## src/rtl/load_use_scoreboard_if.sv

```systemverilog
// Hazard-unit bus: ID source operands, EX producer info and the stall controls returned to the pipeline.
// The master drives the pipeline-side signals and the slave is the hazard unit.
interface load_use_scoreboard_if #(
  parameter int REG_W = 5,
  parameter int CNT_W = 16
);
  logic [REG_W-1:0] id_rs1_i;
  logic [REG_W-1:0] id_rs2_i;
  logic             id_rs1_use_i;
  logic             id_rs2_use_i;
  logic [REG_W-1:0] ex_rd_i;
  logic             ex_memread_i;
  logic             ex_valid_i;
  logic             mem_stall_i;
  logic             mux_o;
  logic             IFID_write_o;
  logic             pc_write_o;
  logic             busy_o;
  logic [CNT_W-1:0] stall_cnt_o;

  modport master (
    output id_rs1_i, id_rs2_i, id_rs1_use_i, id_rs2_use_i,
    output ex_rd_i, ex_memread_i, ex_valid_i, mem_stall_i,
    input  mux_o, IFID_write_o, pc_write_o, busy_o, stall_cnt_o
  );

  modport slave (
    input  id_rs1_i, id_rs2_i, id_rs1_use_i, id_rs2_use_i,
    input  ex_rd_i, ex_memread_i, ex_valid_i, mem_stall_i,
    output mux_o, IFID_write_o, pc_write_o, busy_o, stall_cnt_o
  );
endinterface

```

## src/rtl/load_use_scoreboard.sv

```systemverilog
// Load-use hazard unit with a per-register countdown scoreboard covering a configurable load latency.
// Produces the bubble/hold controls combinationally and keeps a saturating count of stall cycles.
module load_use_scoreboard #(
  parameter int REG_W    = 5,
  parameter int LOAD_LAT = 1,
  parameter int CNT_W    = 16
) (
  input logic                  clk_i,
  input logic                  rst_i,
  load_use_scoreboard_if.slave bus
);

  localparam int NUM_REGS = 1 << REG_W;
  localparam int CW       = $clog2(LOAD_LAT + 1);

  localparam logic [CW-1:0]    CNT_ZERO  = {CW{1'b0}};
  localparam logic [CW-1:0]    CNT_ONE   = CW'(1);
  localparam logic [CW-1:0]    CNT_LOAD  = CW'(LOAD_LAT - 1);
  localparam logic [REG_W-1:0] REG_ZERO  = {REG_W{1'b0}};
  localparam logic [CNT_W-1:0] STALL_ONE = CNT_W'(1);
  localparam logic [CNT_W-1:0] STALL_MAX = {CNT_W{1'b1}};

  logic [CW-1:0]    cnt_q [1:NUM_REGS-1];
  logic [CW-1:0]    cnt_d [1:NUM_REGS-1];
  logic [CNT_W-1:0] stall_q;
  logic [CNT_W-1:0] stall_d;

  logic ex_load_s;
  logic ex_hit_s;
  logic sb_hit_s;
  logic busy_s;
  logic hazard_s;

  // Scoreboard lookup for both ID sources plus the busy summary.
  always_comb begin
    sb_hit_s = 1'b0;
    busy_s   = 1'b0;
    for (int r = 1; r < NUM_REGS; r++) begin
      if (cnt_q[r] != CNT_ZERO) begin
        busy_s = 1'b1;
        if (bus.id_rs1_use_i && (bus.id_rs1_i == REG_W'(r))) begin
          sb_hit_s = 1'b1;
        end else if (bus.id_rs2_use_i && (bus.id_rs2_i == REG_W'(r))) begin
          sb_hit_s = 1'b1;
        end else begin
          sb_hit_s = sb_hit_s;
        end
      end else begin
        busy_s = busy_s;
      end
    end
  end

  // Direct EX-stage load match and the final hazard/freeze decision.
  always_comb begin
    ex_load_s = bus.ex_valid_i & bus.ex_memread_i & (bus.ex_rd_i != REG_ZERO);
    ex_hit_s  = ex_load_s &
                ((bus.id_rs1_use_i & (bus.id_rs1_i == bus.ex_rd_i)) |
                 (bus.id_rs2_use_i & (bus.id_rs2_i == bus.ex_rd_i)));
    hazard_s  = (ex_hit_s | sb_hit_s) & ~bus.mem_stall_i;
  end

  assign bus.mux_o        = hazard_s;
  assign bus.IFID_write_o = ~(hazard_s | bus.mem_stall_i);
  assign bus.pc_write_o   = ~(hazard_s | bus.mem_stall_i);
  assign bus.busy_o       = busy_s;
  assign bus.stall_cnt_o  = stall_q;

  // Countdown next state: a memory freeze holds everything, and a new load beats the decrement.
  always_comb begin
    for (int r = 1; r < NUM_REGS; r++) begin
      cnt_d[r] = cnt_q[r];
      if (bus.mem_stall_i) begin
        cnt_d[r] = cnt_q[r];
      end else if (ex_load_s && (bus.ex_rd_i == REG_W'(r))) begin
        cnt_d[r] = CNT_LOAD;
      end else if (cnt_q[r] != CNT_ZERO) begin
        cnt_d[r] = cnt_q[r] - CNT_ONE;
      end else begin
        cnt_d[r] = cnt_q[r];
      end
    end
  end

  // Saturating stall-cycle counter next state.
  always_comb begin
    stall_d = stall_q;
    if (hazard_s && (stall_q != STALL_MAX)) begin
      stall_d = stall_q + STALL_ONE;
    end else begin
      stall_d = stall_q;
    end
  end

  // State registers with asynchronous active-low clear.
  always_ff @(posedge clk_i or negedge rst_i) begin
    if (!rst_i) begin
      for (int r = 1; r < NUM_REGS; r++) begin
        cnt_q[r] <= CNT_ZERO;
      end
      stall_q <= {CNT_W{1'b0}};
    end else begin
      for (int r = 1; r < NUM_REGS; r++) begin
        cnt_q[r] <= cnt_d[r];
      end
      stall_q <= stall_d;
    end
  end

endmodule

```

## src/flat_wrapper.sv

```systemverilog
// flat-port wrapper written by rule: the top's interface ports become plain ports
module load_use_scoreboard_flat 
#(
  parameter int REG_W    = 5,
  parameter int LOAD_LAT = 1,
  parameter int CNT_W    = 16
)
  (clk_i, rst_i, bus_id_rs1_i, bus_id_rs2_i, bus_id_rs1_use_i, bus_id_rs2_use_i, bus_ex_rd_i, bus_ex_memread_i, bus_ex_valid_i, bus_mem_stall_i, bus_mux_o, bus_IFID_write_o, bus_pc_write_o, bus_busy_o, bus_stall_cnt_o);
  load_use_scoreboard_if #(.REG_W(REG_W), .CNT_W(CNT_W)) bus_i ();
  input logic clk_i;
  input logic rst_i;
  input wire logic [$bits(bus_i.id_rs1_i)-1:0] bus_id_rs1_i;
  input wire logic [$bits(bus_i.id_rs2_i)-1:0] bus_id_rs2_i;
  input wire logic [$bits(bus_i.id_rs1_use_i)-1:0] bus_id_rs1_use_i;
  input wire logic [$bits(bus_i.id_rs2_use_i)-1:0] bus_id_rs2_use_i;
  input wire logic [$bits(bus_i.ex_rd_i)-1:0] bus_ex_rd_i;
  input wire logic [$bits(bus_i.ex_memread_i)-1:0] bus_ex_memread_i;
  input wire logic [$bits(bus_i.ex_valid_i)-1:0] bus_ex_valid_i;
  input wire logic [$bits(bus_i.mem_stall_i)-1:0] bus_mem_stall_i;
  output wire logic [$bits(bus_i.mux_o)-1:0] bus_mux_o;
  output wire logic [$bits(bus_i.IFID_write_o)-1:0] bus_IFID_write_o;
  output wire logic [$bits(bus_i.pc_write_o)-1:0] bus_pc_write_o;
  output wire logic [$bits(bus_i.busy_o)-1:0] bus_busy_o;
  output wire logic [$bits(bus_i.stall_cnt_o)-1:0] bus_stall_cnt_o;
  assign bus_i.id_rs1_i = bus_id_rs1_i;
  assign bus_i.id_rs2_i = bus_id_rs2_i;
  assign bus_i.id_rs1_use_i = bus_id_rs1_use_i;
  assign bus_i.id_rs2_use_i = bus_id_rs2_use_i;
  assign bus_i.ex_rd_i = bus_ex_rd_i;
  assign bus_i.ex_memread_i = bus_ex_memread_i;
  assign bus_i.ex_valid_i = bus_ex_valid_i;
  assign bus_i.mem_stall_i = bus_mem_stall_i;
  assign bus_mux_o = bus_i.mux_o;
  assign bus_IFID_write_o = bus_i.IFID_write_o;
  assign bus_pc_write_o = bus_i.pc_write_o;
  assign bus_busy_o = bus_i.busy_o;
  assign bus_stall_cnt_o = bus_i.stall_cnt_o;
  load_use_scoreboard #(.REG_W(REG_W), .LOAD_LAT(LOAD_LAT), .CNT_W(CNT_W)) u_core (.clk_i(clk_i), .rst_i(rst_i), .bus(bus_i));
endmodule
```

## config.mk

```make
export PLATFORM = asap7
export DESIGN_NAME = load_use_scoreboard_flat
export DESIGN_NICKNAME = d
export VERILOG_FILES = /design/src/rtl/load_use_scoreboard_if.sv /design/src/rtl/load_use_scoreboard.sv /design/src/flat_wrapper.sv
export SDC_FILE = /design/constraint.sdc
export NUM_CORES = 1
export LEC_CHECK = 0
export ABC_CLOCK_PERIOD_IN_PS = 194
export BUFFER_PORTS_ARGS = -buffer_cell BUFx2_ASAP7_75t_R
export CAP_MARGIN = 10
export CORE_ASPECT_RATIO = 0.8
export CORE_MARGIN = 1.5
export CORE_UTILIZATION = 26
export CORNER = BC
export DETAILED_ROUTE_END_ITERATION = 16
export GPL_TIMING_DRIVEN = 1
export MAX_ROUTING_LAYER = M5
export SETUP_SLACK_MARGIN = 30.0
export SLEW_MARGIN = 40
export SYNTH_ARGS = -nofsm -noshare
export SYNTH_HDL_FRONTEND = slang
export SYNTH_SLANG_ARGS = --single-unit
```

## constraint.sdc

```tcl
# times in ps, capacitances in fF
create_clock -name clk_i -period 194 [get_ports clk_i]
set_input_delay 19.4 -clock clk_i [delete_from_list [all_inputs] [get_ports clk_i]]
set_output_delay 19.4 -clock clk_i [all_outputs]
set_load 1 [all_outputs]
```

==> results of run 1 <==
## per-layer routing
layer	part of all wire [%]	global-route usage, %	wire, um	vias up
M7	0	-	0	-
M4	6.2	1.63	23	32
M6	0	-	0	0
M3	42	6.72	157	73
M5	9.7	2.28	36	0
M1	-	-	-	496
M2	41	8.70	152	672
## cell usage after synthesis
cell type	count	area [um2]
TIELOx1	1	0.0437
XNOR2x1	12	2.10
AND2x2	2	0.175
XNOR2x2	10	1.60
OR3x2	1	0.102
DFFASRHQNx1	16	6.07
OR2x2	1	0.0875
OR4x1	1	0.102
INVx1	20	0.875
BUFx2	2	0.146
AND4x1	5	0.510
OR3x1	2	0.175
AO32x1	1	0.117
AND2x4	1	0.146
NOR3x1	1	0.160
NOR2x1	9	0.787
AND3x1	7	0.612
AO21x1	1	0.0875
OA21x2	1	0.102
AND4x2	4	0.467
OR2x6	1	0.175
AOI21x1	3	0.350
OA211x2	2	0.233
AND3x2	1	0.102
AND5x1	2	0.233
TIEHIx1	1	0.0437
BUFx6f	3	0.437
OR5x1	3	0.350
OR3x4	1	0.131
## power by group through the flow
stage | combinational [mW] | sequential (mW) | clock (mW)
after global placement | 0.279 | 0.158 | 0
final | 0.293 | 0.154 | 0.0588
after CTS | 0.288 | 0.154 | 0.0607
after global routing | 0.307 | 0.155 | 0.0638
after floorplan | 0.178 | 0.177 | 0
after detailed placement | 0.279 | 0.158 | 0
## stage by stage
stage	setup slack [ps]	total power [mW]	std cells	area, um2	utilization [%]
2_1_floorplan	4.40	0.355	130	17.7	-
3_3_place_gp	11.0	0.437	229	22.6	37.8
3_5_place_dp	8.19	0.437	229	22.6	37.8
4_1_cts	6.75	0.503	238	23.4	39.2
5_1_grt	3.61	0.525	240	23.9	40.0
6_report	7.76	0.506	240	23.9	40.0
## cells by family (layout without fill, tap and decap cells)
logic type                after synthesis  count (layout)
buffers and inverters                  25              84
other                                   2              17
AOI/OAI and AO/OA                       8               9
and+or+nand+nor                        42              42
DFF                                    16              16
xor gates and xnor gates               22              22
## worst reg2reg max path: stages, from the launching register on
cell	delay, ps
DFFASRHQNx1	45
OR5x1	47
BUFx3	23
NOR3x1	9
OA211x2	21
AND2x4	15
XNOR2x1	15
## how the worst max path moves through the flow
stage	endpoint	cells after the start
after floorplan	u_core.bus.stall_cnt_o[13]	6
after global placement	u_core.bus.stall_cnt_o[11]	6
after detailed placement	u_core.bus.stall_cnt_o[13]	5
after CTS	u_core.bus.stall_cnt_o[11]	6
after global routing	u_core.bus.stall_cnt_o[11]	6
final	u_core.bus.stall_cnt_o[11]	6
## timing repair
action / in CTS / in global routing
pin swaps: 8 / 8
gates resized for setup: 6 / 11
hold buffers: 1 / 0
setup endpoints to repair: 18 / 18
setup buffers: 4 / 2
endpoints found under the hold margin: 16 / 0
gates cloned: 1 / 0
## cell type report
class / count / share of cell area [%]
tie cells: 17 / 3.11
well taps: 50 / 6.11
clock buffers: 3 / 0.916
multi-input cells: 73 / 39.3
repair buffers: 61 / 21.5
inverters: 20 / 3.72
flip-flops and latches: 16 / 25.4
==> flow_summary.ini, run 1 <==
[run_status]
outcome = finished clean

[critical_path]
reg2reg_from = u_core.bus.stall_cnt_o[0]
max_stage_delay_ps = 47
crit_type = reg -> reg
crit_required_ps = 215
r2r_slack_ps = 8
crit_buf_inv = 1
critPathCaptureType = flip-flop
cp_cell_sequence = OR5x1 > BUFx3 > NOR3x1 > OA211x2 > AND2x4 > XNOR2x1
crit_family = simple AND/OR/NAND/NOR gates
crit_path_max_fanout = 3
cp-start-kind = flip-flop
slowest_stage = OR5x1
arrival_ps = 207
reg2regPathDepth = 6
critPathLaunch = u_core.bus.stall_cnt_o[0]
timing.rr.end = u_core.bus.stall_cnt_o[11]

[final_layout]
mostFrequentLayoutCell = BUFx2
area.sequential_um2 = 6.07
largest_reg_flops = 16
n_antenna_cell = 0
drive_above_1_share_pct = 50.0
final_nets = 214
multi_input_area_um2 = 9.37
fillCellCount = 318
area_delta_synth_final_pct = 44.6
layout_common_cells = BUFx2, BUFx3, INVx1

[floorplan]
num_rows = 25
floorplan.initialDensity_pct = 27.6
core_area_um2 = 59.8
die_w_um = 11.9
io_pins = 42
die-area_um2 = 121
die_h_um = 10.1

[global_routing]
grt_pass1_vias = 1258
track_usage_pct = 5.09
grt_max_degree = 17
grt_pass1_wl_um = 593
grt_overflow_total = 0

[clock_tree]
cts_buffers = 3
cts_max_level = 1
clk_latency_ps = 32
cts_sinks = 16
clk_pin_slew_ps = 20
cts_root_buf = BUFx2
tritoncts = done
clock_path_buffers = 2

[timing]
worst_pin_slew_ps = 52.9
layout_min_cycle_time_ps = 186
slew_headroom_pct = 83.5
tns_ps = 0
fmax_mhz = 5370
setup_viol = 0
slew_violations = 0
finalHoldViolCount = 0
rsz0062_at_grt = true
holdWs_ps = 1.45
fin_worst_skew_ps = 2.15
fin_crit_sh_pct = 96.0

[synth]
synth_xor_area_share_pct = 22.4
syn_avg_cell_area_um2 = 0.144
yosysUniqueCellTypes = 29
ys_ff_latch = 16
ys_seq_area_share_pct = 36.7
syn-instance-count = 115
synthesis.area_um2 = 16.5
synth_comb_area_leader = simple AND/OR/NAND/NOR gates
yosysWarnings = 1
synth-adder-area-share_pct = 0
synth_simple_gate_area_share_pct = 26.1
synth_compound_area_share_pct = 5.38

[detailed_routing]
wl_per_cell_um = 1.54
dr.pass1.iters = 3
vias_per_cell = 5.30
ant_nets = 0
routed_wl_um = 370
num_vias = 1273
drc = 0
first_iter_violations = 35

[placed_design]
portBuffers = 40
globalplace.congestion = 0.552
place_hpwl_um = 306

[power_and_ir_drop]
power_switching_mw = 0.191
p_sw_share_pct = 37.8
power_leakage_nw = 15.6
pwr-share-comb_pct = 57.9
pwr-share-seq_pct = 30.4
power.internal_mw = 0.314
clkPwrFrac_pct = 11.6
p_per_area_mw_per_mm2 = 21200
ir_drop_v = 0.00599

[flow_run]
cap_viol_max_count = 0

[min_path]
hp-class = in -> async
Power figures use the tool's default switching activity.
==> run 2, diff against run 1 <==
- CTS_BUF_LIST: unset -> BUFx4_ASAP7_75t_R
==> flow_summary.ini, run 2 (synthesis results as in run 1) <==
[timing]
finalHoldViolCount = 0
slew_headroom_pct = 84.2
fin_crit_sh_pct = 95.6
fmax_mhz = 5390
rsz0062_at_grt = true
slew_violations = 0
tns_ps = 0
layout_min_cycle_time_ps = 186
worst_pin_slew_ps = 50.5
setup_viol = 0
fin_worst_skew_ps = 1.63

[detailed_routing]
wl_m4_um = 25
num_vias = 1279
routed_wl_um = 372
wl_per_cell_um = 1.54
ant_nets = 0
drt-m2-wl_um = 149
vias_per_cell = 5.31
dr.pass1.iters = 3
m3WireLength_um = 160
drc = 0
first_iter_violations = 29

[power_and_ir_drop]
power_leakage_nw = 15.7
ir_drop_v = 0.00627
p_per_area_mw_per_mm2 = 21700

[floorplan]
die_h_um = 10.1
num_rows = 25
floorplan.initialDensity_pct = 27.6
core_area_um2 = 59.8
die-area_um2 = 121
die_w_um = 11.9
io_pins = 42

[critical_path]
crit_family = simple AND/OR/NAND/NOR gates
crit_path_max_fanout = 3
crit_buf_inv = 1
max_stage_delay_ps = 47
crit_required_ps = 219
cp_cell_sequence = OR5x1 > BUFx3 > NOR3x1 > OA211x2 > AND2x4 > XNOR2x1
crit_type = reg -> reg
slowest_stage = OR5x1
cp-start-kind = flip-flop
critPathCaptureType = flip-flop
arrival_ps = 211

[clock_tree]
clk_latency_ps = 37
clk_pin_slew_ps = 14
tritoncts = done
cts_root_buf = BUFx4
cts_buffers = 3
cts_sinks = 16
cts_max_level = 1
clock_path_buffers = 2

[final_layout]
layout_common_cells = BUFx2, BUFx3, INVx1
area.sequential_um2 = 6.07
multi_input_area_um2 = 9.37
fillCellCount = 319
drive_above_1_share_pct = 50.3
largest_reg_flops = 16
final_nets = 215
n_antenna_cell = 0
post-route-util_pct = 40.2
area_delta_synth_final_pct = 45.5
mostFrequentLayoutCell = BUFx2

[run_status]
outcome = finished clean

[global_routing]
track_usage_pct = 5.10
grt_pass1_wl_um = 596
grt_overflow_total = 0
grt_pass1_vias = 1272
grt_max_degree = 17

[placed_design]
portBuffers = 40
place_hpwl_um = 306
globalplace.congestion = 0.552

[min_path]
hp-class = in -> async

[flow_run]
cap_viol_max_count = 0
==> run 2: cell count changes in the layout (fill, tap and decap cells not counted) <==
cell and delta:
BUFx2 -2, BUFx4 +3
==> run 2: timing repair <==
| item | in CTS | in global routing |
|---|---|---|
| cloned | 1 | 0 |
| endpoints found under the hold margin | 16 | 0 |
| gates resized for setup | 6 | 11 |
| hold buffers | 2 | 0 |
| pin swaps | 8 | 8 |
| endpoints found under the setup margin | 18 | 18 |
| setup buffers | 4 | 2 |
==> run 2: final cells by class <==
cell class                      instances  area share, %
Sequential cell                        16           25.2
Tap cell                               50           6.06
Timing Repair Buffer                   62           21.6
Multi-Input combinational cell         73           39.0
Tie cell                               17           3.09
Inverter                               20           3.70
Clock buffer                            3           1.27
==> run 2: routing by layer <==
metal | global-route usage, % | share of wire (%)
M2 | 8.64 | 40
M3 | 6.80 | 43
M4 | 1.63 | 6.7
M5 | 2.32 | 9.9
M6 | - | 0
M7 | - | 0
==> run 2: worst min-delay path: cells and delay by family <==
kind / cells / cell delay [ps]
buffers and inverters: 3 / 49
==> run 2: worst paths after layout <==
check,start,end,slack [ps],cells after the start
max,u_core.bus.stall_cnt_o[0],u_core.bus.stall_cnt_o[11],8,6
min,rst_i,u_core.bus.stall_cnt_o[9],9,3
max reg2reg,u_core.bus.stall_cnt_o[0],u_core.bus.stall_cnt_o[11],8,6
min reg2reg,u_core.bus.stall_cnt_o[8],u_core.bus.stall_cnt_o[8],50,2
max in group asynchronous,rst_i,u_core.bus.stall_cnt_o[3],174,3
min in group clk_i,bus_ex_memread_i,u_core.bus.stall_cnt_o[0],22,4
==> run 2: through the flow <==
step,power (mW),setup WS [ps],area (um2),cells,hold slack (ps)
2_1_floorplan,0.355,4.40,17.7,130,2.50
3_3_place_gp,0.437,11.0,22.6,229,26.2
3_5_place_dp,0.437,8.19,22.6,229,25.9
4_1_cts,0.520,7.28,23.6,239,9.73
5_1_grt,0.543,4.08,24.0,241,9.83
6_report,0.522,8.49,24.0,241,8.68
==> run 2: report_power, final <==
part           switching (mW)  internal, mW  total, mW  leakage, nW
registers              0.0128         0.142      0.154         1.95
logic                   0.141         0.152      0.293         13.6
clock network          0.0376        0.0372     0.0748        0.228
==> run 3, diff against run 2 <==
- CORE_MARGIN: 1.5 -> 1
==> flow_summary.ini, run 3 (synthesis results as in run 1) <==
[placed_design]
portBuffers = 40
globalplace.congestion = 0.535
place_inst = 232
place_hpwl_um = 277
dp_slack_ps = 1.22

[clock_tree]
tritoncts = done
clock_path_buffers = 2
cts_buffers = 3
clk_latency_ps = 37
cts_root_buf = BUFx4
cts_sinks = 16
cts_max_level = 1
clk_pin_slew_ps = 15

[global_routing]
grt_max_degree = 17
grt_use_m3_pct = 7.70
top_usage_layer = M2
grt_util_m2_pct = 10.1
grt_pass1_vias = 1288
grtUsagem4_pct = 1.71
grt_pass1_wl_um = 580
grt_overflow_total = 0
track_usage_pct = 5.72

[floorplan]
floorplan.initialDensity_pct = 26.6
core_area_um2 = 62.2
die-area_um2 = 99.6
num_rows = 26
die_h_um = 9.13
die_w_um = 10.9
io_pins = 42

[critical_path]
r2r_slack_ps = 7
crit_path_max_fanout = 3
timing.rr.end = u_core.bus.stall_cnt_o[11]
arrival_ps = 212
reg2regPathDepth = 6
reg2reg_from = u_core.bus.stall_cnt_o[3]
cp-start-kind = flip-flop
critPathCaptureType = flip-flop
crit_type = reg -> reg
crit_required_ps = 220

[timing]
fin_worst_skew_ps = 1.59
slew_headroom_pct = 84.0
layout_min_cycle_time_ps = 187
fmax_mhz = 5360
setup_viol = 0
rsz0062_at_grt = true
fin_crit_sh_pct = 96.1
finalWorstSetupSlack_ps = 7.48
slew_violations = 0
tns_ps = 0
finalHoldViolCount = 0
worst_pin_slew_ps = 51.3

[power_and_ir_drop]
p_sw_share_pct = 36.9
p_per_area_mw_per_mm2 = 21500
power.internal_mw = 0.329
pwr-share-seq_pct = 29.5
power_leakage_nw = 15.9
pwr-share-comb_pct = 55.3
ir_drop_v = 0.00709
clkPwrFrac_pct = 15.2
power_switching_mw = 0.193

[detailed_routing]
drc = 0
vias_per_cell = 5.15
first_iter_violations = 21
dr.pass1.iters = 2
num_vias = 1246
ant_nets = 0
wl_per_cell_um = 1.40
routed_wl_um = 338

[final_layout]
multi_input_area_um2 = 9.49
final_nets = 213
area.sequential_um2 = 6.07
drive_above_1_share_pct = 50.5
post-route-util_pct = 39.1
largest_reg_flops = 16
area_delta_synth_final_pct = 47.1
n_antenna_cell = 0
fillCellCount = 317
final_cells = 242
layout_common_cells = BUFx2, BUFx3, INVx1
mostFrequentLayoutCell = BUFx2

[flow_run]
cap_viol_max_count = 0

[min_path]
hp-class = in -> async

[run_status]
outcome = finished clean
[run 3: repair_timing]
item / 4_1_cts / 5_1_grt
hold endpoints to repair: 16 / 0
setup buffers: 2 / 1
hold buffers: 2 / 0
pin swaps: 11 / 6
gates resized for setup: 13 / 9
cloned: 1 / 0
setup endpoints to repair: 19 / 18
[run 3: layout make-up]
type / count / area share, %
clock buffers: 3 / 1.26
well taps: 52 / 6.24
flip-flops and latches: 16 / 25.0
tie cells: 17 / 3.06
multi-input cells: 73 / 39.1
clock inverters: 1 / 0.240
inverters: 20 / 3.66
repair buffers: 60 / 21.5
[run 3: worst max-delay path, stage by stage (launching register included)]
cell         delay [ps]
DFFASRHQNx1          43
OR5x1                47
BUFx3                22
NOR3x1                9
OA211x2              21
AND2x4               15
XNOR2x1              15
[run 3: power by group through the flow]
stage | Sequential, mW | Clock, mW | Combinational, mW
6_report | 0.154 | 0.0794 | 0.289
5_1_grt | 0.156 | 0.0832 | 0.304
4_1_cts | 0.154 | 0.0809 | 0.287
3_5_place_dp | 0.160 | 0 | 0.274
3_3_place_gp | 0.160 | 0 | 0.275
2_1_floorplan | 0.177 | 0 | 0.178
[run 3: metrics by stage]
| stage | cell area (um2) | hold slack (ps) | power [mW] |
|---|---|---|---|
| 2_1_floorplan | 17.7 | 2.50 | 0.355 |
| 3_3_place_gp | 22.8 | 25.9 | 0.434 |
| 3_5_place_dp | 22.8 | 25.6 | 0.434 |
| 4_1_cts | 23.8 | 9.38 | 0.523 |
| 5_1_grt | 24.3 | 10.7 | 0.543 |
| 6_report | 24.3 | 8.66 | 0.522 |
[run 3: worst max-delay path by stage]
stage | startpoint | to | slack [ps]
after floorplan | u_core.bus.stall_cnt_o[0] | u_core.bus.stall_cnt_o[13] | 4
after global placement | u_core.bus.stall_cnt_o[5] | u_core.bus.stall_cnt_o[5] | 2
after detailed placement | u_core.bus.stall_cnt_o[5] | u_core.bus.stall_cnt_o[5] | 1
after CTS | u_core.bus.stall_cnt_o[3] | u_core.bus.stall_cnt_o[11] | 7
after global routing | u_core.bus.stall_cnt_o[3] | u_core.bus.stall_cnt_o[11] | 2
final | u_core.bus.stall_cnt_o[3] | u_core.bus.stall_cnt_o[11] | 7
[run 3: routing by layer]
metal,part of all wire [%],routed length (um)
M5,8.3,28
M4,8.6,29
M6,0,0
M7,0,0
M3,43,145
M2,40,135
